### config.mk
export PLATFORM = ihp-sg13g2
export DESIGN_NAME = fir_mac_filter
export DESIGN_NICKNAME = d
export VERILOG_FILES = /design/src/rtl/fir_pkg.sv /design/src/rtl/fir_coef_bank.sv /design/src/rtl/fir_mac_filter.sv
export SDC_FILE = /design/constraint.sdc
export NUM_CORES = 2
export LEC_CHECK = 0
export ABC_CLOCK_PERIOD_IN_PS = 25900
export BUFFER_PORTS_ARGS = -buffer_cell sg13g2_buf_2
export CAP_MARGIN = 20
export CORE_MARGIN = 20
export CORE_UTILIZATION = 30
export CTS_CLUSTER_DIAMETER = 120
export CTS_CLUSTER_SIZE = 7
export DETAILED_ROUTE_END_ITERATION = 12
export PLACE_DENSITY = 0.41
export SLEW_MARGIN = 20
export SYNTH_ARGS = -nofsm -noshare
export SYNTH_HDL_FRONTEND = slang
export SYNTH_SLANG_ARGS = --single-unit
### constraint.sdc
create_clock -name clk -period 25.9 [get_ports clk]
set_clock_uncertainty 0.15 [all_clocks]
set_input_delay 3.885 -clock clk [delete_from_list [all_inputs] [get_ports clk]]
set_output_delay 3.885 -clock clk [all_outputs]
set_load 0.02 [all_outputs]
### src/rtl/fir_pkg.sv
// Shared encodings and Q-format helpers for the time-multiplexed FIR filter.
// Also holds the closed-form coefficient recipes used to build the fixed ROM banks.
package fir_pkg;

    localparam int DW_DEF   = 12;
    localparam int CW_DEF   = 16;
    localparam int TAPS_DEF = 31;

    typedef enum logic [1:0] {
        MODE_LPF  = 2'd0,
        MODE_HPF  = 2'd1,
        MODE_BPF  = 2'd2,
        MODE_USER = 2'd3
    } mode_t;

    typedef enum logic [1:0] {
        ST_IDLE = 2'd0,
        ST_MAC  = 2'd1,
        ST_OUT  = 2'd2
    } state_t;

    // Q2.(CW-2): fractional bit count and the half-LSB rounding constant.
    function automatic int q_frac(input int cw);
        return cw - 2;
    endfunction

    function automatic int rnd_const(input int cw);
        return 1 << (cw - 3);
    endfunction

    function automatic int box_coef(input int taps, input int cw);
        return ((1 << (cw - 2)) + taps / 2) / taps;
    endfunction

    // LPF is a unity-gain boxcar, HPF is delta minus boxcar, BPF is the boxcar modulated to fs/4.
    function automatic int fixed_coef(input mode_t m, input int k, input int taps, input int cw);
        int a;
        a = box_coef(taps, cw);
        case (m)
            MODE_LPF: return a;
            MODE_HPF: return ((k == 0) ? (1 << (cw - 2)) : 0) - a;
            MODE_BPF: begin
                if ((k % 4) == 0)      return 2 * a;
                else if ((k % 4) == 2) return -2 * a;
                else                   return 0;
            end
            default:  return 0;
        endcase
    endfunction

endpackage

### src/rtl/fir_coef_bank.sv
// Coefficient store: three fixed ROM banks plus one runtime-writable user bank.
// Read is combinational so the MAC can consume one coefficient per clock.
module fir_coef_bank
    import fir_pkg::*;
#(
    parameter int CW   = CW_DEF,
    parameter int TAPS = TAPS_DEF,
    parameter int AW   = $clog2(TAPS)
) (
    input  logic                 clk,
    input  logic                 rst,
    input  mode_t                mode,
    input  logic [AW-1:0]        tap,
    input  logic                 wr_en,
    input  logic [AW-1:0]        wr_addr,
    input  logic signed [CW-1:0] wr_data,
    output logic signed [CW-1:0] coef
);

    logic signed [CW-1:0] rom_lpf [TAPS];
    logic signed [CW-1:0] rom_hpf [TAPS];
    logic signed [CW-1:0] rom_bpf [TAPS];
    logic signed [CW-1:0] user    [TAPS];

    for (genvar i = 0; i < TAPS; i++) begin : g_rom
        assign rom_lpf[i] = CW'(fixed_coef(MODE_LPF, i, TAPS, CW));
        assign rom_hpf[i] = CW'(fixed_coef(MODE_HPF, i, TAPS, CW));
        assign rom_bpf[i] = CW'(fixed_coef(MODE_BPF, i, TAPS, CW));
    end

    // User bank comes out of reset as a passthrough (h[0] = 1.0).
    always_ff @(posedge clk or posedge rst) begin
        if (rst) begin
            for (int i = 0; i < TAPS; i++) begin
                user[i] <= (i == 0) ? CW'(1 << (CW - 2)) : '0;
            end
        end else if (wr_en && (int'(wr_addr) < TAPS)) begin
            user[wr_addr] <= wr_data;
        end
    end

    always_comb begin
        coef = '0;
        case (mode)
            MODE_LPF:  coef = rom_lpf[tap];
            MODE_HPF:  coef = rom_hpf[tap];
            MODE_BPF:  coef = rom_bpf[tap];
            MODE_USER: coef = user[tap];
            default:   coef = '0;
        endcase
    end

endmodule

### src/rtl/fir_mac_filter.sv
// Mode-switchable FIR filter running one multiply-accumulate per clock per tap.
// A rising edge of the slow sample strobe captures a sample; the result appears TAPS+1 clocks later.
module fir_mac_filter
    import fir_pkg::*;
#(
    parameter int DW    = DW_DEF,
    parameter int CW    = CW_DEF,
    parameter int TAPS  = TAPS_DEF,
    parameter int ACC_W = DW + CW + $clog2(TAPS)
) (
    input  logic                       clk,
    input  logic                       rst,
    input  logic                       f_s,
    input  logic signed [DW-1:0]       din,
    input  logic [1:0]                 mode,
    input  logic                       flush,
    input  logic                       coef_we,
    input  logic [$clog2(TAPS)-1:0]    coef_addr,
    input  logic signed [CW-1:0]       coef_wdata,
    output logic signed [DW-1:0]       dout,
    output logic                       dout_valid,
    output logic                       busy,
    output logic                       overrun
);

    localparam int AW = $clog2(TAPS);
    localparam int PW = DW + CW;
    localparam int QF = q_frac(CW);
    localparam logic signed [ACC_W:0] RND_EXT = (ACC_W + 1)'(rnd_const(CW));
    localparam logic signed [ACC_W:0] OUT_MAX = {{(ACC_W - DW + 2){1'b0}}, {(DW - 1){1'b1}}};
    localparam logic signed [ACC_W:0] OUT_MIN = {{(ACC_W - DW + 2){1'b1}}, {(DW - 1){1'b0}}};

    state_t                state;
    mode_t                 mode_q;
    logic                  f_s_d;
    logic                  rise;
    logic [AW-1:0]         wp;
    logic [AW-1:0]         newest;
    logic [AW-1:0]         k;
    logic [AW-1:0]         rd_idx;
    logic signed [DW-1:0]  x [TAPS];
    logic signed [CW-1:0]  coef;
    logic signed [PW-1:0]  prod;
    logic signed [ACC_W-1:0] acc;
    logic signed [ACC_W:0] acc_rnd;
    logic signed [ACC_W:0] acc_sh;
    logic signed [DW-1:0]  sat;

    assign rise = f_s & ~f_s_d;

    fir_coef_bank #(
        .CW   (CW),
        .TAPS (TAPS)
    ) u_bank (
        .clk     (clk),
        .rst     (rst),
        .mode    (mode_q),
        .tap     (k),
        .wr_en   (coef_we & ~busy),
        .wr_addr (coef_addr),
        .wr_data (coef_wdata),
        .coef    (coef)
    );

    // Walk backwards from the newest sample through the circular delay line.
    always_comb begin
        rd_idx = '0;
        if (newest >= k) begin
            rd_idx = newest - k;
        end else begin
            rd_idx = AW'({1'b0, newest} + (AW + 1)'(TAPS) - {1'b0, k});
        end
    end

    assign prod = x[rd_idx] * coef;

    always_comb begin
        acc_rnd = {acc[ACC_W-1], acc} + RND_EXT;
        acc_sh  = acc_rnd >>> QF;
        if (acc_sh > OUT_MAX) begin
            sat = {1'b0, {(DW - 1){1'b1}}};
        end else if (acc_sh < OUT_MIN) begin
            sat = {1'b1, {(DW - 1){1'b0}}};
        end else begin
            sat = acc_sh[DW-1:0];
        end
    end

    // Flush outranks everything, including a coincident sample edge, and never raises overrun.
    always_ff @(posedge clk or posedge rst) begin
        if (rst) begin
            state      <= ST_IDLE;
            mode_q     <= MODE_LPF;
            f_s_d      <= 1'b1;
            wp         <= '0;
            newest     <= '0;
            k          <= '0;
            acc        <= '0;
            dout       <= '0;
            dout_valid <= 1'b0;
            busy       <= 1'b0;
            overrun    <= 1'b0;
            for (int i = 0; i < TAPS; i++) begin
                x[i] <= '0;
            end
        end else begin
            f_s_d      <= f_s;
            dout_valid <= 1'b0;
            if (flush) begin
                for (int i = 0; i < TAPS; i++) begin
                    x[i] <= '0;
                end
                acc   <= '0;
                wp    <= '0;
                k     <= '0;
                busy  <= 1'b0;
                state <= ST_IDLE;
            end else begin
                case (state)
                    ST_IDLE: begin
                        if (rise) begin
                            x[wp]  <= din;
                            newest <= wp;
                            wp     <= (wp == AW'(TAPS - 1)) ? '0 : wp + AW'(1);
                            mode_q <= mode_t'(mode);
                            acc    <= '0;
                            k      <= '0;
                            busy   <= 1'b1;
                            state  <= ST_MAC;
                        end
                    end
                    ST_MAC: begin
                        if (rise) overrun <= 1'b1;
                        acc <= acc + ACC_W'(prod);
                        k   <= k + AW'(1);
                        if (k == AW'(TAPS - 1)) state <= ST_OUT;
                    end
                    ST_OUT: begin
                        if (rise) overrun <= 1'b1;
                        dout       <= sat;
                        dout_valid <= 1'b1;
                        busy       <= 1'b0;
                        state      <= ST_IDLE;
                    end
                    default: state <= ST_IDLE;
                endcase
            end
        end
    end

endmodule
==> impl_metrics.env <==
export IMPL_core_sq_um=369000
export IMPL_synth_simple_area_share=0.168
export IMPL_worstReg2RegStart="k[1]$_DFFE_PP0P_"
export IMPL_routed_vias_inst=7.05
export IMPL_grt_remaining_overflow=0
export IMPL_post_synth_xor_area_fraction=0.0598
export IMPL_final_nets=7024
export IMPL_hold_path_startpoint="dout[11]$_DFFE_PP0P_"
export IMPL_area_enclosed_by_the_die_boundary_sq_um=423000
export IMPL_initial_utilization=0.303
export IMPL_metal3_length_microns=143000
export IMPL_detailed_router_iteration_count_before_antenna_repair=5
export IMPL_io_buffers=54
export IMPL_worst_reg_to_reg_path_cell_count=39
export IMPL_instances_no_fill=6998
export IMPL_irDropWorstVdd_mv=4.02
export IMPL_setup_viol=0
export IMPL_yosysUniqueCellTypes=43
export IMPL_worst_path_largest_cell_delay_ns=0.81
export IMPL_fanout_violations=1
export IMPL_worst_r2r_setup_slack_ns=17.38
export IMPL_synthesis_nets=6875
export IMPL_fin_setup_tns_ns=0
export IMPL_synth_mux_area_frac=0.160
export IMPL_cts_root_buf="sg13g2_buf_16"
export IMPL_ant_nets=0
export IMPL_path_class="reg2reg"
export IMPL_min_delay_path_class="reg2reg"
export IMPL_fraction_of_the_mapped_netlist_area_in_compound_gates=0.122
export IMPL_count_of_final_max_slew_check_failures=0
export IMPL_status="complete, but fails checks"
export IMPL_fp_row_count=160
export IMPL_power_density_nw_per_um2=58.2
export IMPL_avgSynthCellArea_sq_um=16.3
export IMPL_layout_worst_path_cycle_share=0.329
export IMPL_grt_pass1_vias=51400
export IMPL_dr_wl_metal4_microns=5950
export IMPL_globalplace_congestion=0.472
export IMPL_timing_hold_worst_endpoint="dout[11]$_DFFE_PP0P_"
export IMPL_numClockSinks=936
export IMPL_synth_top_cells_by_area="sg13g2_dfrbpq_1 (41%), sg13g2_mux2_1 (9.8%), sg13g2_nand2_1 (7.8%)"
export IMPL_finish_instance_area_sq_um=118000
export IMPL_placed_cells=6797
export IMPL_synth_yosys_warnings=1
export IMPL_route_layer_metal2_wl_microns=145000
export IMPL_grt_usage=0.0875
export IMPL_final_common_cell="sg13g2_nand2_1"
export IMPL_cts_setup_buffers=0
export IMPL_yosysSeqAreaShare=0.411
export IMPL_fmax_mhz=117
export IMPL_insertion_delay_ns=0.45
export IMPL_dieHeight_microns=650
export IMPL_hold_path_depth=2
export IMPL_setup_worst_path_end_class="flip-flop"
export IMPL_synthCells=6835
export IMPL_start_kind="flip-flop"
export IMPL_clock_tree_from_tritoncts="built"
export IMPL_gate_family_responsible_for_the_most_delay_along_the_worst_path="compound AO/OA/AOI/OAI gates"
export IMPL_placed_wire_length_estimate_microns=228000
export IMPL_failing_checks="max-fanout violations"
export IMPL_worstMarginPinSlew_ns=1.46
export IMPL_cts_hold_buf=0
export IMPL_slew_headroom=0.416
export IMPL_antenna_violations_before_repair=0
export IMPL_h_tree_depth=5
export IMPL_hold_viol_final=0
export IMPL_grt_pass1_wl_microns=424000
export IMPL_slowest_stage="sg13g2_a221oi_1"
export IMPL_final_wirelength_microns=294000
export IMPL_cells_resized_by_post_cts_repair=0
export IMPL_most_common_layout_cells="sg13g2_nand2_1 (1194), sg13g2_dfrbpq_1 (936), sg13g2_buf_1 (778)"
export IMPL_drive_gt1_frac=0.0443
export IMPL_cp_max_fo=8
export IMPL_num_cts_buffers=185
export IMPL_number_of_drc_markers_in_iteration_0=2335
export IMPL_antenna_cells=0
export IMPL_synth_area_leader_cell="sg13g2_dfrbpq_1"
export IMPL_netlist_area_sq_um=112000
export IMPL_cts_max_path_buffers=4
export IMPL_clk_transition_reported_paths_ns=0.02
export IMPL_finalWorstPathRequiredPeriod_ns=8.52
export IMPL_wire_per_inst_microns=42.1
export IMPL_synth_top_area_share=0.411
export IMPL_critical_path_top_cell_by_count="sg13g2_xnor2_1"
export IMPL_total_of_flip_flops_plus_latches_after_synthesis=936
export IMPL_grt_setup_unrepaired="no"
export IMPL_crit_arrival_ns=8.69
export IMPL_cp_buffers_inverters=4
export IMPL_leakage_component_of_the_power_nw=16300
export IMPL_detailroute_via_count=49300
export IMPL_r2r_end="acc[32]$_DFFE_PP0P_"
export IMPL_io_pin_count=55
export IMPL_die_width_microns=650
export IMPL_taps=0
export IMPL_placed_area_sq_um=110000
export IMPL_post_route_drc_count=0
export IMPL_data_required_time_of_the_critical_path_ns=26.08
export IMPL_area_growth_syn_to_layout_pct=6.06
export IMPL_grt_start_max_net_pins=17
export IMPL_drv_max_cap_violation_count=0
export IMPL_combinational_family_with_the_most_area_after_synthesis="simple AND/OR/NAND/NOR gates"
==> cell type report <==
class                   count  area, sq um
flip-flops and latches    936        45900
clock buffers             195         8800
clock inverters             6         39.9
fillers                 23900       250000
repair buffers            832         6140
multi-input cells        4894        56800
inverters                 135          737
==> metrics by stage <==
step	setup slack, ns	hold WS (ns)	total power [mW]	util
3_5_place_dp	17.39	0.126	5.27	0.297
5_1_grt	16.76	0.0815	7.29	0.321
6_report	17.38	0.129	6.89	0.321
3_3_place_gp	17.47	0.123	5.27	0.297
4_1_cts	17.43	0.133	6.89	0.321
2_1_floorplan	5.98	0.112	4.93	-
==> cells by family after synthesis <==
| group | Yosys count |
|---|---|
| multiplexers | 784 |
| AND/OR/NAND/NOR | 2285 |
| buffers and inverters | 1005 |
| flip-flops | 936 |
| AO/OA/AOI/OAI | 1365 |
| XOR/XNOR | 460 |
==> worst max path at each step <==
stage,from,endpoint,slack [ns],cells past startpoint
final,k[1]$_DFFE_PP0P_,acc[32]$_DFFE_PP0P_,17.38,39
after global routing,k[1]$_DFFE_PP0P_,acc[32]$_DFFE_PP0P_,16.76,39
after floorplan,rst,acc[0]$_DFFE_PP0P_,5.98,1
after global placement,k[4]$_DFFE_PP0P_,acc[32]$_DFFE_PP0P_,17.47,37
after detailed placement,k[1]$_DFFE_PP0P_,acc[32]$_DFFE_PP0P_,17.39,39
after CTS,k[1]$_DFFE_PP0P_,acc[32]$_DFFE_PP0P_,17.43,39
==> flip-flops by register name, indices dropped and copies added (netlist names) <==
name,cells
overrun,1
acc,33
busy,1
wp,5
f_s_d,1
dout,12
state,2
dout_valid,1
mode_q,2
newest,5
x,372
u_bank.user,496
k,5
==> routing by layer <==
metal   share of wire  up-vias  GRT usage
Metal5        0.00077        -          0
Metal4          0.020       19    0.00143
Metal1              -    24500          -
Metal2           0.49    24000      0.196
Metal3           0.49      794      0.156
==> tightest hold or removal path, stage by stage (launching register included) <==
cell	delay [ns]
sg13g2_dfrbpq_1	0.17
sg13g2_nand2_1	0.03
sg13g2_o21ai_1	0.04
==> where the power goes <==
group	internal (mW)	total [mW]	switching [mW]
combinational	1.27	3.03	1.76
sequential	2.17	2.23	0.0593
clock	1.09	1.63	0.523
==> synthesized netlist by cell type, drive strengths merged <==
library cell / count
mux4: 180
inv: 135
a21oi: 679
nor2: 337
nand2b: 116
nand2: 1200
a221oi: 125
nor3: 98
buf: 870
xor2: 105
a21o: 90
o21ai: 387
dfrbpq: 936
nand3: 130
or2: 69
xnor2: 355
mux2: 604
nand3b: 8
nand4: 58
and4: 16
nor4: 27
and3: 24
a22oi: 84
or3: 37
and2: 94
nor2b: 63
or4: 8
(Power assumes the default switching activity.)
